This run uses the IHP SG13G2 PDK with a modified .lib file. The gates' delay, capacitance and power values were changed, so the results differ from those of the original IHP SG13G2. The other PDK files (.lef, .gds, wire RC) are unchanged.

[config.mk]
export PLATFORM = ihp-sg13g2
export DESIGN_NAME = gray_seq_arbiter
export DESIGN_NICKNAME = d
export VERILOG_FILES = /design/src/rtl/gray_seq_arbiter.sv
export SDC_FILE = /design/constraint.sdc
export NUM_CORES = 1
export LEC_CHECK = 0
export ABC_AREA = 1
export BUFFER_PORTS_ARGS = -buffer_cell sg13g2_buf_4
export CAP_MARGIN = 20
export CORE_UTILIZATION = 40
export CTS_CLUSTER_SIZE = 8
export DETAILED_ROUTE_END_ITERATION = 8
export GPL_TIMING_DRIVEN = 0
export LIB_FILES = /design/modified/sg13g2_stdcell_typ_1p20V_25C.lib
export SYNTH_ARGS = -nofsm -noshare
export SYNTH_HDL_FRONTEND = slang
export SYNTH_SLANG_ARGS = --single-unit
[constraint.sdc]
create_clock -name clk -period 3.6 [get_ports clk]
set_input_delay 0.54 -clock clk [delete_from_list [all_inputs] [get_ports clk]]
set_output_delay 0.54 -clock clk [all_outputs]
set_load 0.02 [all_outputs]
[src/rtl/gray_seq_arbiter.sv]
// Round-robin arbiter in front of a shared Gray-code burst generator.
// Each granted requester receives LEN beats of gray(0..LEN-1) with valid/last and a done pulse.
module gray_seq_arbiter #(
  parameter int CBITS = 16,
  parameter int NREQ  = 4
) (
  input  logic                    clk,
  input  logic                    rst,
  input  logic [NREQ-1:0]         req,
  input  logic [NREQ*CBITS-1:0]   len_in,
  input  logic                    pause,
  output logic [NREQ-1:0]         grant,
  output logic [CBITS-1:0]        gray_out,
  output logic                    gray_vld,
  output logic                    gray_last,
  output logic [NREQ-1:0]         done,
  output logic                    busy
);

  localparam int PW = $clog2(NREQ);
  localparam logic [PW:0] NREQ_W = (PW+1)'(NREQ);

  typedef enum logic {IDLE, RUN} state_e;

  state_e            state_q, state_d;
  logic [PW-1:0]     ptr_q, ptr_d;
  logic [PW-1:0]     owner_q, owner_d;
  logic [CBITS-1:0]  cnt_q, cnt_d;
  logic [CBITS-1:0]  len_q, len_d;
  logic [NREQ-1:0]   grant_q, grant_d;
  logic [CBITS-1:0]  gray_q, gray_d;
  logic              vld_q, vld_d;
  logic              last_q, last_d;
  logic [NREQ-1:0]   done_q, done_d;

  logic [CBITS-1:0]  len_arr [NREQ];
  logic              found;
  logic [PW-1:0]     win;

  function automatic logic [PW-1:0] next_idx(input logic [PW-1:0] i);
    if (int'(i) == NREQ - 1) return '0;
    return i + PW'(1);
  endfunction

  for (genvar g = 0; g < NREQ; g++) begin : g_len
    assign len_arr[g] = len_in[g*CBITS +: CBITS];
  end

  // Round-robin search: first set req bit at or after ptr, wrapping modulo NREQ.
  always_comb begin
    logic [PW:0] sum;
    found = 1'b0;
    win   = ptr_q;
    sum   = '0;
    for (int i = 0; i < NREQ; i++) begin
      sum = {1'b0, ptr_q} + (PW+1)'(i);
      if (sum >= NREQ_W) sum = sum - NREQ_W;
      if (!found && req[sum[PW-1:0]]) begin
        found = 1'b1;
        win   = sum[PW-1:0];
      end
    end
  end

  // NOTE: every signal gets its hold/default value first so no path leaves it unassigned (no latches).
  always_comb begin
    state_d = state_q;
    ptr_d   = ptr_q;
    owner_d = owner_q;
    cnt_d   = cnt_q;
    len_d   = len_q;
    grant_d = grant_q;
    gray_d  = gray_q;
    vld_d   = 1'b0;
    last_d  = 1'b0;
    done_d  = '0;

    unique case (state_q)
      IDLE: begin
        if (found) begin
          if (len_arr[win] != '0) begin
            grant_d      = '0;
            grant_d[win] = 1'b1;
            len_d        = len_arr[win];
            cnt_d        = '0;
            owner_d      = win;
            state_d      = RUN;
          end else begin
            // Zero-length request is acknowledged without a grant or any beats.
            done_d[win] = 1'b1;
            ptr_d       = next_idx(win);
          end
        end
      end
      RUN: begin
        if (!pause) begin
          gray_d = cnt_q ^ (cnt_q >> 1);
          vld_d  = 1'b1;
          cnt_d  = cnt_q + CBITS'(1);
          if (cnt_q == len_q - CBITS'(1)) begin
            last_d          = 1'b1;
            done_d[owner_q] = 1'b1;
            grant_d         = '0;
            ptr_d           = next_idx(owner_q);
            state_d         = IDLE;
          end
        end
      end
      default: state_d = IDLE;
    endcase
  end

  // NOTE: state updates use non-blocking assignments so every flop samples pre-edge values.
  // NOTE: all registers, including the datapath, are reset so a mid-burst reset leaves no stale outputs.
  always_ff @(posedge clk or posedge rst) begin
    if (rst) begin
      state_q <= IDLE;
      ptr_q   <= '0;
      owner_q <= '0;
      cnt_q   <= '0;
      len_q   <= '0;
      grant_q <= '0;
      gray_q  <= '0;
      vld_q   <= 1'b0;
      last_q  <= 1'b0;
      done_q  <= '0;
    end else begin
      state_q <= state_d;
      ptr_q   <= ptr_d;
      owner_q <= owner_d;
      cnt_q   <= cnt_d;
      len_q   <= len_d;
      grant_q <= grant_d;
      gray_q  <= gray_d;
      vld_q   <= vld_d;
      last_q  <= last_d;
      done_q  <= done_d;
    end
  end

  assign grant     = grant_q;
  assign gray_out  = gray_q;
  assign gray_vld  = vld_q;
  assign gray_last = last_q;
  assign done      = done_q;
  assign busy      = (state_q == RUN);

endmodule

[ihp-sg13g2_excerpts/config.mk]
# Excerpt of ihp-sg13g2/config.mk
# A value set with ?= is a default, which the design's own settings replace.
export DONT_USE_CELLS += \
sg13g2_lgcp_1 \
sg13g2_sighold \
sg13g2_slgcp_1 \
sg13g2_dfrbp_2
export CORE_MARGIN ?= 17.5
export PLACE_DENSITY ?= 0.65
export MIN_ROUTING_LAYER    ?= Metal2
export MAX_ROUTING_LAYER    ?= Metal5
[ihp-sg13g2_excerpts/tech.lef]
# Excerpt of ihp-sg13g2/lef/sg13g2_tech.lef
LAYER Metal2
  TYPE ROUTING ;
  DIRECTION VERTICAL ;
  PITCH 0.48 ;
  WIDTH 0.20 ;
END Metal2
LAYER Metal3
  TYPE ROUTING ;
  DIRECTION HORIZONTAL ;
  PITCH 0.42 ;
  WIDTH 0.20 ;
END Metal3
LAYER Metal4
  TYPE ROUTING ;
  DIRECTION VERTICAL ;
  PITCH 0.48 ;
  WIDTH 0.20 ;
END Metal4
LAYER Metal5
  TYPE ROUTING ;
  DIRECTION HORIZONTAL ;
  PITCH 0.42 ;
  WIDTH 0.20 ;
END Metal5
# Excerpt of ihp-sg13g2/lef/sg13g2_stdcell.lef
SITE CoreSite
  CLASS CORE ;
  SIZE 0.48 BY 3.78 ;
END CoreSite
[ihp-sg13g2_excerpts/setRC.tcl]
# Excerpt of ihp-sg13g2/setRC.tcl
# Resistance in kohm and capacitance in pF, per um of wire. Final timing uses extracted values instead.
set_layer_rc -layer Metal2 -resistance 2.53519E-03 -capacitance 1.69121E-04
set_layer_rc -layer Metal3 -resistance 1.54329E-03 -capacitance 1.82832E-04
set_layer_rc -layer Metal4 -resistance 6.31424E-04 -capacitance 1.66454E-04
set_layer_rc -layer Metal5 -resistance 6.84051E-04 -capacitance 8.57431E-05
set_wire_rc -signal -resistance 2.07259E-03 -capacitance 1.73072E-04
set_wire_rc -clock -resistance 2.48603E-03 -capacitance 1.44812E-04
[ihp-sg13g2_excerpts/modified/cells.lib]
/* modified .lib (not the original values) */
/* Excerpt of the modified library that the flow read. Cells: for some kinds of gate, the type with
   the most total area after synthesis (run 1). Some cells of the worst setup path after synthesis
   (run 1) are included. Delay tables are given for some arcs of that path, cut to the rows and
   columns near its slews and loads. The other tables are samples, cut to their first index points.
   Everything else is left out. */
/* /design/modified/sg13g2_stdcell_typ_1p20V_25C.lib (modified) */
library (sg13g2_stdcell_typ_1p20V_25C) {
  delay_model : table_lookup;
  capacitive_load_unit (1,pf);
  leakage_power_unit : "1pW";
  time_unit : "1ns";
  voltage_unit : "1V";
  nom_voltage : 1.2;
  power_lut_template (POWER_7x7ds1) {
    variable_1 : input_transition_time;
    variable_2 : total_output_net_capacitance;
  }
  lu_table_template (TIMING_DELAY_7x7ds1) {
    variable_1 : input_net_transition;
    variable_2 : total_output_net_capacitance;
  }
  power_lut_template (passive_POWER_7x1ds1) {
    variable_1 : input_transition_time;
  }
  cell (sg13g2_a21oi_1) {
    area : 9.072;
    cell_leakage_power : 98.4502;
    pin (Y) {
      direction : "output";
      function : "!((A1*A2)+B1)";
      timing () {
        related_pin : "A1";
        timing_sense : negative_unate;
        timing_type : combinational;
        cell_rise (TIMING_DELAY_7x7ds1) {
          index_1 ("0.0186, 0.0966");
          index_2 ("0.001, 0.0234, 0.039");
          values ( \
            "0.0797473, 0.303795, 0.456851", \
            "0.123501, 0.358975, 0.512752" \
          );
        }
      }
    }
    pin (A1) {
      direction : "input";
      capacitance : 0.00406879;
      rise_capacitance : 0.00403099;
      fall_capacitance : 0.00410659;
    }
    pin (A2) {
      direction : "input";
      capacitance : 0.00411681;
      rise_capacitance : 0.00417936;
      fall_capacitance : 0.00405427;
    }
    pin (B1) {
      direction : "input";
      capacitance : 0.00388569;
      rise_capacitance : 0.00398088;
      fall_capacitance : 0.00379052;
    }
  }
  cell (sg13g2_and2_1) {
    area : 9.072;
    cell_leakage_power : 99.0792;
    pin (X) {
      direction : "output";
      function : "(A*B)";
      timing () {
        related_pin : "A";
        timing_sense : positive_unate;
        timing_type : combinational;
        cell_rise (TIMING_DELAY_7x7ds1) {
          index_1 ("0.0186, 0.0966, 0.174");
          index_2 ("0.001, 0.0234, 0.039");
          values ( \
            "0.106076, 0.216131, 0.286056", \
            "0.15758, 0.269192, 0.338995", \
            "0.191378, 0.304312, 0.374477" \
          );
        }
      }
    }
    pin (A) {
      direction : "input";
      capacitance : 0.00274596;
      rise_capacitance : 0.00274792;
      fall_capacitance : 0.002744;
    }
    pin (B) {
      direction : "input";
      capacitance : 0.00273901;
      rise_capacitance : 0.00279666;
      fall_capacitance : 0.00268136;
    }
  }
  cell (sg13g2_buf_8) {
    area : 23.5872;
    cell_leakage_power : 547.225;
    pin (X) {
      direction : "output";
      function : "A";
      timing () {
        related_pin : "A";
        timing_sense : positive_unate;
        timing_type : combinational;
        cell_fall (TIMING_DELAY_7x7ds1) {
          index_1 ("0.0186, 0.0966");
          index_2 ("0.001, 0.1872, 0.312");
          values ( \
            "0.0825834, 0.168445, 0.215236", \
            "0.131259, 0.218706, 0.265575" \
          );
        }
      }
    }
    pin (A) {
      direction : "input";
      capacitance : 0.0108785;
      rise_capacitance : 0.0110602;
      fall_capacitance : 0.0106969;
    }
  }
  cell (sg13g2_dfrbpq_1) {
    area : 48.9888;
    cell_leakage_power : 372.677;
    pin (Q) {
      direction : "output";
      function : "IQ";
      timing () {
        related_pin : "CLK";
        timing_sense : non_unate;
        timing_type : rising_edge;
        cell_rise (TIMING_DELAY_7x7ds1) {
          index_1 ("0.0186, 0.0966");
          index_2 ("0.001, 0.0234, 0.039");
          values ( \
            "0.256352, 0.363352, 0.43439", \
            "0.317968, 0.425911, 0.49714" \
          );
        }
      }
    }
    pin (CLK) {
      direction : "input";
      capacitance : 0.00387755;
      rise_capacitance : 0.00415709;
      fall_capacitance : 0.00355142;
      internal_power () {
        rise_power (passive_POWER_7x1ds1) {
          index_1 ("0.0186, 0.0966");
          values ( \
            "0.00994212, 0.00959445" \
          );
        }
      }
    }
    pin (D) {
      direction : "input";
      capacitance : 0.00198747;
      rise_capacitance : 0.00197334;
      fall_capacitance : 0.00200161;
    }
    pin (RESET_B) {
      direction : "input";
      capacitance : 0.00712132;
      rise_capacitance : 0.00713523;
      fall_capacitance : 0.00710973;
    }
    ff (IQ,IQN) {
      clear : "RESET_B'";
      clocked_on : "CLK";
      next_state : "D";
    }
  }
  cell (sg13g2_inv_1) {
    area : 5.4432;
    cell_leakage_power : 44.1022;
    pin (Y) {
      direction : "output";
      function : "!(A)";
      timing () {
        related_pin : "A";
        timing_sense : negative_unate;
        timing_type : combinational;
        cell_rise (TIMING_DELAY_7x7ds1) {
          index_1 ("0.0186, 0.0966, 0.174");
          index_2 ("0.001, 0.0234");
          values ( \
            "0.0345487, 0.142627", \
            "0.0669201, 0.213997", \
            "0.0830916, 0.27053" \
          );
        }
      }
    }
    pin (A) {
      direction : "input";
      capacitance : 0.00326889;
      rise_capacitance : 0.00332789;
      fall_capacitance : 0.00320991;
    }
  }
  cell (sg13g2_nand2_1) {
    area : 7.2576;
    cell_leakage_power : 53.6221;
    pin (Y) {
      direction : "output";
      function : "!(A*B)";
      timing () {
        related_pin : "B";
        timing_sense : negative_unate;
        timing_type : combinational;
        cell_fall (TIMING_DELAY_7x7ds1) {
          index_1 ("0.0186, 0.0966, 0.174");
          index_2 ("0.001, 0.0234");
          values ( \
            "0.0687194, 0.251223", \
            "0.117001, 0.323518", \
            "0.144984, 0.384864" \
          );
        }
      }
    }
    pin (A) {
      direction : "input";
      capacitance : 0.00354969;
      rise_capacitance : 0.003601;
      fall_capacitance : 0.00349839;
    }
    pin (B) {
      direction : "input";
      capacitance : 0.00366309;
      rise_capacitance : 0.00380812;
      fall_capacitance : 0.00351805;
    }
  }
  cell (sg13g2_nor2_1) {
    area : 7.2576;
    pin (Y) {
      direction : "output";
      function : "!(A+B)";
      timing () {
        related_pin : "B";
        timing_sense : negative_unate;
        timing_type : combinational;
        cell_rise (TIMING_DELAY_7x7ds1) {
          index_1 ("0.0186, 0.0966, 0.174");
          index_2 ("0.001, 0.0234");
          values ( \
            "0.0404058, 0.191388", \
            "0.0664829, 0.231634", \
            "0.0805686, 0.269552" \
          );
        }
      }
    }
    pin (A) {
      direction : "input";
      capacitance : 0.00459143;
      rise_capacitance : 0.00454839;
      fall_capacitance : 0.00463446;
    }
    pin (B) {
      direction : "input";
      capacitance : 0.00440778;
      rise_capacitance : 0.00451908;
      fall_capacitance : 0.00429646;
    }
  }
  cell (sg13g2_nor3_1) {
    area : 9.072;
    cell_leakage_power : 55.1488;
    pin (Y) {
      direction : "output";
      function : "!(A+B+C)";
      internal_power () {
        related_pin : "C";
        rise_power (POWER_7x7ds1) {
          index_1 ("0.0186, 0.0966, 0.174");
          index_2 ("0.001, 0.0234, 0.039");
          values ( \
            "0.00390589, 0.00433554, 0.00432708", \
            "0.00372839, 0.00405345, 0.00407328", \
            "0.00388324, 0.00398013, 0.00400072" \
          );
        }
      }
    }
    pin (A) {
      direction : "input";
      capacitance : 0.00454658;
      rise_capacitance : 0.0044849;
      fall_capacitance : 0.00460825;
    }
    pin (B) {
      direction : "input";
      capacitance : 0.00456361;
      rise_capacitance : 0.0045491;
      fall_capacitance : 0.00457814;
    }
    pin (C) {
      direction : "input";
      capacitance : 0.00437713;
      rise_capacitance : 0.00449403;
      fall_capacitance : 0.00426022;
    }
  }
  cell (sg13g2_o21ai_1) {
    area : 9.072;
    cell_leakage_power : 148.169;
    pin (Y) {
      direction : "output";
      function : "!((A1+A2)*B1)";
      timing () {
        related_pin : "A2";
        timing_sense : negative_unate;
        timing_type : combinational;
        cell_rise (TIMING_DELAY_7x7ds1) {
          index_1 ("0.0186, 0.0966");
          index_2 ("0.001, 0.0234");
          values ( \
            "0.0731047, 0.270455", \
            "0.109872, 0.31499" \
          );
        }
      }
    }
    pin (A1) {
      direction : "input";
      capacitance : 0.00367499;
      rise_capacitance : 0.00377596;
      fall_capacitance : 0.00357402;
    }
    pin (A2) {
      direction : "input";
      capacitance : 0.00364125;
      rise_capacitance : 0.00384502;
      fall_capacitance : 0.00343749;
    }
    pin (B1) {
      direction : "input";
      capacitance : 0.0034985;
      rise_capacitance : 0.00359659;
      fall_capacitance : 0.00340041;
    }
  }
  cell (sg13g2_or2_1) {
    area : 9.072;
    cell_leakage_power : 99.9586;
    pin (X) {
      direction : "output";
      function : "(A+B)";
      timing () {
        related_pin : "A";
        timing_sense : positive_unate;
        timing_type : combinational;
        cell_fall (TIMING_DELAY_7x7ds1) {
          index_1 ("0.0186, 0.0966");
          index_2 ("0.001, 0.0234");
          values ( \
            "0.0955101, 0.162097", \
            "0.125751, 0.193185" \
          );
        }
      }
    }
    pin (A) {
      direction : "input";
      capacitance : 0.00241938;
      rise_capacitance : 0.00241011;
      fall_capacitance : 0.00242863;
    }
    pin (B) {
      direction : "input";
      capacitance : 0.00225118;
      rise_capacitance : 0.00230198;
      fall_capacitance : 0.00220036;
    }
  }
  cell (sg13g2_xnor2_1) {
    area : 14.5152;
    cell_leakage_power : 112.965;
    pin (Y) {
      direction : "output";
      function : "!(A^B)";
      timing () {
        related_pin : "B";
        timing_sense : non_unate;
        timing_type : combinational;
        cell_rise (TIMING_DELAY_7x7ds1) {
          index_1 ("0.0186, 0.0966");
          index_2 ("0.001, 0.0234, 0.039");
          values ( \
            "0.0608106, 0.232471, 0.348601", \
            "0.0973164, 0.278928, 0.395431" \
          );
        }
      }
      internal_power () {
        related_pin : "B";
        rise_power (POWER_7x7ds1) {
          index_1 ("0.0186, 0.0966");
          index_2 ("0.001, 0.0234");
          values ( \
            "0.00954559, 0.00950592", \
            "0.00914096, 0.00933014" \
          );
        }
      }
    }
    pin (A) {
      direction : "input";
      capacitance : 0.0059591;
      rise_capacitance : 0.00599428;
      fall_capacitance : 0.00592392;
    }
    pin (B) {
      direction : "input";
      capacitance : 0.00539361;
      rise_capacitance : 0.00541619;
      fall_capacitance : 0.00537103;
    }
  }
}
Results with the modified .lib:
; Cells and area after synthesis (run 1), for the excerpt's cell types
[synth_cells_by_type]
columns = cell_type, count, area_um2
row1 = dfrbpq_1, 63, 3086.3
row2 = nor3_1, 103, 934.4
row3 = nor2_1, 112, 812.9
row4 = xnor2_1, 41, 595.1
row5 = inv_1, 100, 544.3
row6 = o21ai_1, 50, 453.6
row7 = nand2_1, 49, 355.6
row8 = buf_8, 15, 353.8
row9 = or2_1, 13, 117.9
row10 = a21oi_1, 5, 45.4
row11 = and2_1, 2, 18.1
row12 = types not in the excerpt (15), 122, 1480.6
row13 = total, 675, 8798.0

; Cell delays on the worst setup path before layout (run 1)
; OpenSTA, ideal clock, no wires.
[synth_launch]
kind = input to register
input_arrival_ns = 0.5400
[synth_path_arcs]
columns = cell_type, arc, edge_in_out, input_transition_ns, fanout, load_cap_pF, cell_delay_ns
row1 = nor2b_1, B_N to Y, fall to fall, 0.0000, 2, 0.0067, 0.0738
row2 = or2_1, A to X, fall to fall, 0.0392, 2, 0.0077, 0.1236
row3 = o21ai_1, A2 to Y, fall to rise, 0.0432, 3, 0.0126, 0.1882
row4 = o21ai_1, B1 to Y, rise to fall, 0.2043, 2, 0.0124, 0.1732
row5 = nor3_2, C to Y, fall to rise, 0.1406, 3, 0.0170, 0.1768
row6 = nor2_2, B to Y, rise to fall, 0.1767, 2, 0.0107, 0.0877
row7 = xnor2_1, B to Y, fall to rise, 0.0608, 1, 0.0111, 0.1601
row8 = buf_8, A to X, rise to rise, 0.1637, 8, 0.0587, 0.1814
row9 = buf_8, A to X, rise to rise, 0.0628, 10, 0.0455, 0.1242
row10 = nor3_1, B to Y, rise to fall, 0.0493, 1, 0.0043, 0.0534
row11 = nor2_1, B to Y, fall to rise, 0.0368, 1, 0.0073, 0.0900
row12 = nand2_2, B to Y, rise to fall, 0.0924, 2, 0.0124, 0.1643
row13 = nor2_2, A to Y, fall to rise, 0.1083, 1, 0.0038, 0.0844
row14 = nand2_1, B to Y, rise to fall, 0.0586, 1, 0.0024, 0.1059
row15 = or2_1, A to X, fall to fall, 0.0712, 2, 0.0164, 0.1621
row16 = nor2_2, B to Y, fall to rise, 0.0691, 1, 0.0088, 0.0811
row17 = nor2b_2, A to Y, rise to fall, 0.0710, 5, 0.0287, 0.0888
row18 = buf_8, A to X, fall to fall, 0.0710, 10, 0.0376, 0.1324
row19 = buf_4, A to X, fall to fall, 0.0408, 10, 0.0426, 0.1337
row20 = nor3_1, C to Y, fall to rise, 0.0618, 1, 0.0087, 0.1581
row21 = nor2_2, A to Y, rise to fall, 0.1836, 1, 0.0020, 0.0762
[synth_path_end]
arrival_ns = 3.1594
required_time_ns = 3.3902
path_slack_ns = 0.2307

Results with the modified .lib:
==> out/qor.yml, run 1 <==
slowest_delay_ns: 0.36
end_kind: "flop"
drt_iter0_drc: 375
die_w_um: 183
diodes: 0
violations: "max-fanout violations, negative setup slack"
drt_wl_total_um: 21700
finalNonFillerCells: 944
holdBufCountCts: 0
fin_nets: 1016
finalClockSkew_ns: 0.00769
fillers: 1067
hp-class: "reg2reg"
gp_congestion: 0.583
wl_per_cell_um: 23.0
fmax_mhz: 244
stdcell_area_um2: 13400
synthToLayoutAreaGrowth_pct: 51.8
cts-htree-levels: 4
yosys_warnings: 1
finalSetupViolCount: 45
synth_fp_nets: 746
crit_fanout: 8
crit_required_ns: 3.83
cts.sinks: 63
synth_seq_cells: 63
slew_violations: 0
synth.distinct_cells: 26
finalPower_uw: 3680
place_inst: 810
via_per_inst: 5.50
core.rowCount: 38
grtUsageTotal: 0.0846
rsz0062_at_grt: "true"
core_um2: 21200
drt_first_pass_iters: 4
status: "complete, but fails checks"
crit_path_frequent_cell: "buf_1"
dpl.hpwl_um: 15200
synth-seq-area-share: 0.351
tap_cells: 0
slew_headroom: 0.820
slowest_stage: "dfrbpq_2"
finalHoldViolations: 0
period_share: 1.14
grt_overflow: 0
dpl_cell_area_um2: 10500
worst_slew_pin_slew_ns: 0.451
tns_ns: -18.92
postSynthAreaPerCell_um2: 13.0
port_buffers: 97
arrival_ns: 4.33
p_leak_uw: 0.587
ant_nets: 0
peakVddDrop_uv: 4630
drv_fanout: 1
cts_tree: "built"
dieArea_um2: 33600
drc_errors: 0
cts_buffers: 17
setup_ws_ns: -0.506
insertion_delay_ns: 0.45
p_per_area_nw_per_um2: 275
critPathKind: "reg2reg"
die_h_um: 183
antenna_found_initial: 0
grt_max_degree: 17
max_cap_viol_count: 0
vias: 5188
cp-start-kind: "flop"
io_pins: 98
drive_above_1_share: 0.347
postSynthCellCount: 675
cts.clk_slew.worst_paths_ns: 0.04
preCtsSetupSlack_ns: -1.73
cts_buffer_depth: 2
period_minus_slack_ns: 4.11
floorplan.initialDensity: 0.414
synth_area_um2: 8800
grt_pass1_vias: 5098
clockRootBuffer: "buf_8"
grt_pass1_wl_um: 32600
## layer usage
layer | vias to the layer above | routed length, um | GRT usage
Metal5 | - | 46 | 0
Metal4 | 9 | 1380 | 0.00214
Metal3 | 227 | 9250 | 0.133
Metal2 | 2272 | 11000 | 0.212
Metal1 | 2680 | - | -
## flip-flops by register name (all words and copies together) (netlist names), 2 cells and up
| name | count |
|---|---|
| cnt_q | 16 |
| gray_out | 16 |
| len_q | 16 |
| done | 4 |
| grant | 4 |
| owner_q | 2 |
| ptr_q | 2 |
## cells in the mapped netlist
master,number,share of area
buf_16,4,0.021
nor4_2,1,0.0025
nand2_1,49,0.040
a21oi_1,5,0.0052
inv_16,1,0.0039
buf_2,4,0.0041
buf_8,15,0.040
nor2b_2,6,0.0087
xnor2_1,41,0.068
o21ai_1,50,0.052
inv_1,100,0.062
nor3_1,103,0.11
xor2_1,3,0.0049
nor3_2,6,0.011
or2_1,13,0.013
nor2_2,30,0.037
inv_2,3,0.0025
and2_1,2,0.0021
buf_4,6,0.0099
nor2b_1,11,0.011
or3_1,8,0.012
nand2_2,18,0.022
buf_1,19,0.016
nor2_1,112,0.092
dfrbpq_1,63,0.35
nand3_1,2,0.0021
## cell usage in the layout (no fill, tap or decap)
master / instances
inv_2: 6
nor3_2: 46
inv_8: 1
inv_1: 96
buf_1: 137
dfrbpq_1: 62
dfrbpq_2: 1
nor2_2: 45
buf_2: 10
nor2b_1: 9
xnor2_1: 41
buf_16: 35
xor2_1: 3
nand2_1: 30
o21ai_1: 50
or2_1: 13
nand3_1: 2
and2_2: 1
inv_16: 1
nor2_1: 97
or3_1: 8
a21oi_2: 1
buf_4: 105
nor2b_2: 8
nand2_2: 37
nor4_2: 1
and2_1: 1
buf_8: 30
nor3_1: 63
a21oi_1: 4
## logic make-up (layout without fill, tap and decap cells)
logic type	count (synthesis)	in the layout	share of synthesized area
AO/OA/AOI/OAI	55	55	0.0567
XOR/XNOR	44	44	0.0726
buffers and inverters	152	421	0.159
AND/OR/NAND/NOR	361	361	0.361
flip-flops	63	63	0.351
## cell type report
cell class,instances,area (um2),share of cell area
plain buffers,44,786,0.0588
flip-flops and latches,63,3090,0.231
multi-input cells,460,4740,0.355
clock buffers,18,764,0.0572
inverters,104,619,0.0463
repair buffers,255,3350,0.251
## repair_timing
item | CTS | global route
resized for setup | 124 | 67
pin swaps | 61 | 51
setup buffers | 92 | 46
endpoints found under the setup margin | 45 | 45
## final timing paths
check,from,end,slack (ns),cells after the start
worst max-delay path,ptr_q[0],len_q[0],-0.51,30
worst min-delay path,gray_out[11],gray_out[11],0.53,2
worst max register to register,ptr_q[0],len_q[0],-0.51,30
worst min register to register,gray_out[11],gray_out[11],0.53,2
max in group asynchronous,rst,gray_out[8],2.05,5
min in group asynchronous,rst,grant[3],0.95,3
## report_power, final
part	switching (uW)	internal, uW
clock network	310	1020
logic	558	659
registers	71.8	1060
## worst max-delay path, delay by kind of cell (launching register included)
kind	cells	cell delay (ns)
simple gates	8	1.02
flops	1	0.36
buf+inv	20	2.19
compound gates	2	0.30
## stage by stage
stage / hold slack (ns) / util
after floorplan: 0.487 / -
after global placement: 0.510 / 0.481
after detailed placement: 0.518 / 0.494
after CTS: 0.542 / 0.601
after global routing: 0.576 / 0.629
final: 0.531 / 0.629
No activity file was read; power rests on OpenSTA's default activity.
==> run 2: changes to the inputs <==
==> constraint.sdc (replaced) <==
create_clock -name clk -period 3.7 [get_ports clk]
set_input_delay 0.555 -clock clk [delete_from_list [all_inputs] [get_ports clk]]
set_output_delay 0.555 -clock clk [all_outputs]
set_load 0.02 [all_outputs]
Results with the modified .lib:
==> out/qor.yml, run 2 (synthesis gave the netlist of run 1 again) <==
drv_fanout: 1
hold_start: "gray_out[11]"
dieArea_um2: 33600
setup_ws_ns: -0.379
slew_headroom: 0.843
wl_per_cell_um: 22.5
timing.critical_path.buf_inv: 19
core.rowCount: 38
grt_max_degree: 17
wirelength_metal2_um: 10700
reg2reg_setup_slack_ns: -0.38
fillers: 1083
critPathKind: "reg2reg"
cts_buffer_depth: 2
slowest_stage: "dfrbpq_2"
port_buffers: 97
finalSetupViolCount: 45
mostFrequentLayoutCells: "buf_1 (136), buf_4 (105), nor2_1 (99)"
dpl.hpwl_um: 15200
cts_tree: "built"
cp-start-kind: "flop"
reg2reg_to: "cnt_q[1]"
insertion_delay_ns: 0.46
worst_slew_pin_slew_ns: 0.394
grtUsageTotal: 0.0842
holdBufCountCts: 0
period_share: 1.10
holdPathStages: 2
cts.sinks: 63
die_h_um: 183
grt_overflow: 0
min_to: "gray_out[11]"
tap_cells: 0
peakVddDrop_uv: 4580
crit_path_frequent_cell: "buf_1"
status: "complete, but fails checks"
die_w_um: 183
finalNonFillerCells: 941
max_cap_viol_count: 0
clockRootBuffer: "buf_8"
routed-wl-metal4_um: 1260
finalHoldViolations: 0
vias: 5169
fmax_mhz: 245
crit_required_ns: 3.94
synthToLayoutAreaGrowth_pct: 50.6
drc_errors: 0
p_leak_uw: 0.590
wl_metal3_um: 9250
drive_above_1_share: 0.343
grt_pass1_vias: 5091
fin_nets: 1013
cts-htree-levels: 4
drt_iter0_drc: 325
antenna_found_initial: 0
floorplan.initialDensity: 0.414
drt_first_pass_iters: 4
end_kind: "flop"
slew_violations: 0
tns_ns: -13.13
crit_fanout: 8
via_per_inst: 5.49
diodes: 0
layout_commonest_cell: "buf_1"
ant_nets: 0
cts.clk_slew.worst_paths_ns: 0.04
io_pins: 98
cts_buffers: 17
period_minus_slack_ns: 4.08
arrival_ns: 4.32
gp_congestion: 0.583
drt_wl_total_um: 21200
crit_family: "buffers and inverters"
slowest_delay_ns: 0.35
finalClockSkew_ns: 0.0179
p_per_area_nw_per_um2: 270
core_um2: 21200
hp-class: "reg2reg"
rsz0062_at_grt: "true"
place_inst: 810
grt_pass1_wl_um: 32500
violations: "max-fanout violations, negative setup slack"
r2r_cells: 30
regToRegStartpoint: "ptr_q[0]"
[run 2: cell types whose count changed in the layout (fill, tap and decap cells not counted), sizes merged]
cell,previous run,this run
buf,317,314
[run 2: stage by stage]
step	utilization	setup slack (ns)	cell area [um2]	hold slack, ns	total power, uW
after floorplan	-	0.316	8800	0.487	1800
after global placement	0.481	-0.217	10200	0.510	2080
after detailed placement	0.494	-1.63	10500	0.518	2110
after CTS	0.599	-0.193	12700	0.542	3550
after global routing	0.624	-0.676	13200	0.576	3730
final	0.624	-0.379	13200	0.531	3580
[run 2: area by class of cell]
type                            instances  area, um2  share of cell area
Sequential cell                        63       3090               0.233
Buffer                                 44        742              0.0560
Timing Repair Buffer                  252       3310               0.250
Inverter                              104        611              0.0462
Multi-Input combinational cell        460       4730               0.357
Clock buffer                           18        764              0.0577
[run 2: where the power goes]
part	internal, uW	switching, uW
Sequential	1030	68.3
Combinational	642	540
Clock	994	301
Total	2670	910
[run 2: worst max-delay path by stage]
stage	start	to	slack (ns)	depth (start not counted)
after floorplan	req[2]	cnt_q[3]	0.32	21
after global placement	req[2]	len_q[0]	-0.22	21
after detailed placement	ptr_q[0]	cnt_q[2]	-1.63	26
after CTS	ptr_q[0]	len_q[3]	-0.19	29
after global routing	ptr_q[0]	cnt_q[0]	-0.68	29
final	ptr_q[0]	cnt_q[1]	-0.38	30
[run 2: worst register-to-register path: cells and delay by family (launching register included)]
kind	cells	stage delay, ns
AND/OR/NAND/NOR	9	0.96
AO/OA/AOI/OAI	2	0.41
buffers and inverters	19	2.15
flip-flops	1	0.35
[run 2: repair_timing]
| item | in CTS | in global routing |
|---|---|---|
| resized for setup | 115 | 66 |
| setup buffers | 91 | 44 |
| pin swaps | 58 | 48 |
| setup endpoints to repair | 45 | 45 |
[run 2: routing by layer]
| metal | vias up | part of all wire | track usage |
|---|---|---|---|
| Metal5 | - | 0.0015 | 0 |
| Metal4 | 4 | 0.060 | 0.00214 |
| Metal3 | 210 | 0.44 | 0.133 |
| Metal2 | 2280 | 0.50 | 0.210 |
| Metal1 | 2675 | - | - |
==> run 3: changes to the inputs <==
--- a/config.mk
+++ b/config.mk
@@ -8,7 +8,7 @@
 export ABC_AREA = 1
 export BUFFER_PORTS_ARGS = -buffer_cell sg13g2_buf_4
 export CAP_MARGIN = 20
-export CORE_UTILIZATION = 40
+export CORE_UTILIZATION = 33
 export CTS_CLUSTER_SIZE = 8
 export DETAILED_ROUTE_END_ITERATION = 8
 export GPL_TIMING_DRIVEN = 0
Results with the modified .lib:
==> out/qor.yml, run 3 (synthesis gave the netlist of run 1 again) <==
status: "complete, but fails checks"
violations: "max-fanout violations, negative setup slack"
drt_iter0_drc: 285
floorplan.initialDensity: 0.341
finalNonFillerCells: 941
rsz0062_at_grt: "true"
place_inst: 811
grt_max_degree: 17
crit_path_frequent_cell: "nor2_2"
insertion_delay_ns: 0.45
hp-class: "reg2reg"
timing.critical_path.buf_inv: 7
antenna_found_initial: 0
clockRootBuffer: "buf_8"
slew_violations: 0
die_w_um: 198
grtUsageTotal: 0.0722
finalSetupViolCount: 42
port_buffers: 97
drv_fanout: 1
period_minus_slack_ns: 3.96
vias: 5068
peakVddDrop_uv: 4660
period_share: 1.07
arrival_ns: 4.21
io_pins: 98
cts_tree: "built"
cts.sinks: 63
tap_cells: 0
end_kind: "flop"
diodes: 0
dpl.hpwl_um: 15300
cts_buffers: 17
crit_family: "simple AND/OR/NAND/NOR gates"
ant_nets: 0
drc_errors: 0
tns_ns: -6.86
finalPower_uw: 3630
fin_nets: 1013
cp-start-kind: "flop"
finalHoldViolations: 0
slowest_delay_ns: 0.37
gp_congestion: 0.586
grt_pass1_vias: 5033
wl_per_cell_um: 23.0
dieArea_um2: 39300
finalClockSkew_ns: 0.0122
crit_required_ns: 3.95
mostFrequentLayoutCells: "buf_1 (131), buf_4 (103), inv_1 (97)"
die_h_um: 198
max_cap_viol_count: 0
cts.clk_slew.worst_paths_ns: 0.04
cts-htree-levels: 4
setup_ws_ns: -0.259
slowest_stage: "dfrbpq_2"
cts_buffer_depth: 2
grt_pass1_wl_um: 32400
crit_fanout: 8
slew_headroom: 0.838
synthToLayoutAreaGrowth_pct: 53.7
drt_wl_total_um: 21700
drive_above_1_share: 0.354
hold_ws_ns: 0.533
p_leak_uw: 0.875
via_per_inst: 5.39
final_core_util: 0.523
layout_commonest_cell: "buf_1"
grt_overflow: 0
core_um2: 25800
drt_first_pass_iters: 4
worst_slew_pin_slew_ns: 0.406
critPathKind: "reg2reg"
holdBufCountCts: 0
p_per_area_nw_per_um2: 269
fmax_mhz: 253
core.rowCount: 42
==> run 3: cell count changes in the layout (fill, tap and decap cells not counted), moves of 2 or more <==
| cell | before | now |
|---|---|---|
| buf_2 | 9 | 15 |
| nor2_1 | 99 | 91 |
| nor2_2 | 43 | 51 |
| buf_4 | 105 | 103 |
| buf_8 | 31 | 21 |
| buf_16 | 33 | 44 |
| buf_1 | 136 | 131 |
==> run 3: cell type report <==
| cell class | count | area [um2] |
|---|---|---|
| plain buffers | 46 | 927 |
| clock buffers | 18 | 764 |
| fillers | 1434 | 12300 |
| inverters | 104 | 610 |
| multi-input cells | 460 | 4750 |
| flip-flops and latches | 63 | 3090 |
| repair buffers | 250 | 3380 |
==> run 3: worst paths after layout <==
| kind | from | to | slack, ns | cells past startpoint |
|---|---|---|---|---|
| worst max register to register | ptr_q[0] | cnt_q[14] | -0.26 | 26 |
| worst max-delay path | ptr_q[0] | cnt_q[14] | -0.26 | 26 |
| max in group asynchronous | rst | grant[3] | 1.77 | 6 |
| min in group asynchronous | rst | gray_vld | 0.97 | 4 |
| worst min-delay path | gray_out[3] | gray_out[3] | 0.53 | 2 |
| worst min register to register | gray_out[3] | gray_out[3] | 0.53 | 2 |
==> run 3: repair_timing <==
item                                    in CTS  in global routing
endpoints found under the setup margin      45                 45
pin swaps                                   52                 56
gates resized for setup                    125                 71
setup buffers                               96                 32
==> run 3: worst register-to-register path: stages, from the launching register on <==
cell      delay [ns]
dfrbpq_2        0.37
buf_16          0.16
xnor2_1         0.18
o21ai_1         0.11
o21ai_1         0.12
o21ai_1         0.20
nor3_2          0.20
nor2_2          0.10
xnor2_1         0.17
buf_8           0.17
buf_2           0.12
nand2_2         0.09
buf_2           0.14
nor2b_2         0.06
nor2_2          0.09
nand2_2         0.19
nor2_2          0.12
nand2_2         0.12
or2_1           0.15
nor2_2          0.10
nor2b_2         0.12
buf_8           0.15
nor2_2          0.14
buf_8           0.17
buf_16          0.12
nor2_2          0.05
nor2_2          0.06
==> run 3: report_power, final <==
group | total, uW | internal (uW) | switching (uW)
registers | 1100 | 1030 | 66.9
logic | 1240 | 682 | 560
clock network | 1290 | 993 | 301
total | 3630 | 2700 | 927
==> run 3: stage by stage <==
step	cell area (um2)	worst slack (ns)
5_1_grt	13500	-0.559
3_3_place_gp	10200	-0.220
4_1_cts	12800	-0.156
3_5_place_dp	10500	-1.66
6_report	13500	-0.259
2_1_floorplan	8800	0.316
==> run 3: routing by layer <==
metal,global-route usage,vias up,wire [um]
Metal1,-,2678,-
Metal2,0.177,2213,10900
Metal3,0.116,175,9630
Metal4,0.00305,2,1090
Metal5,0,-,30
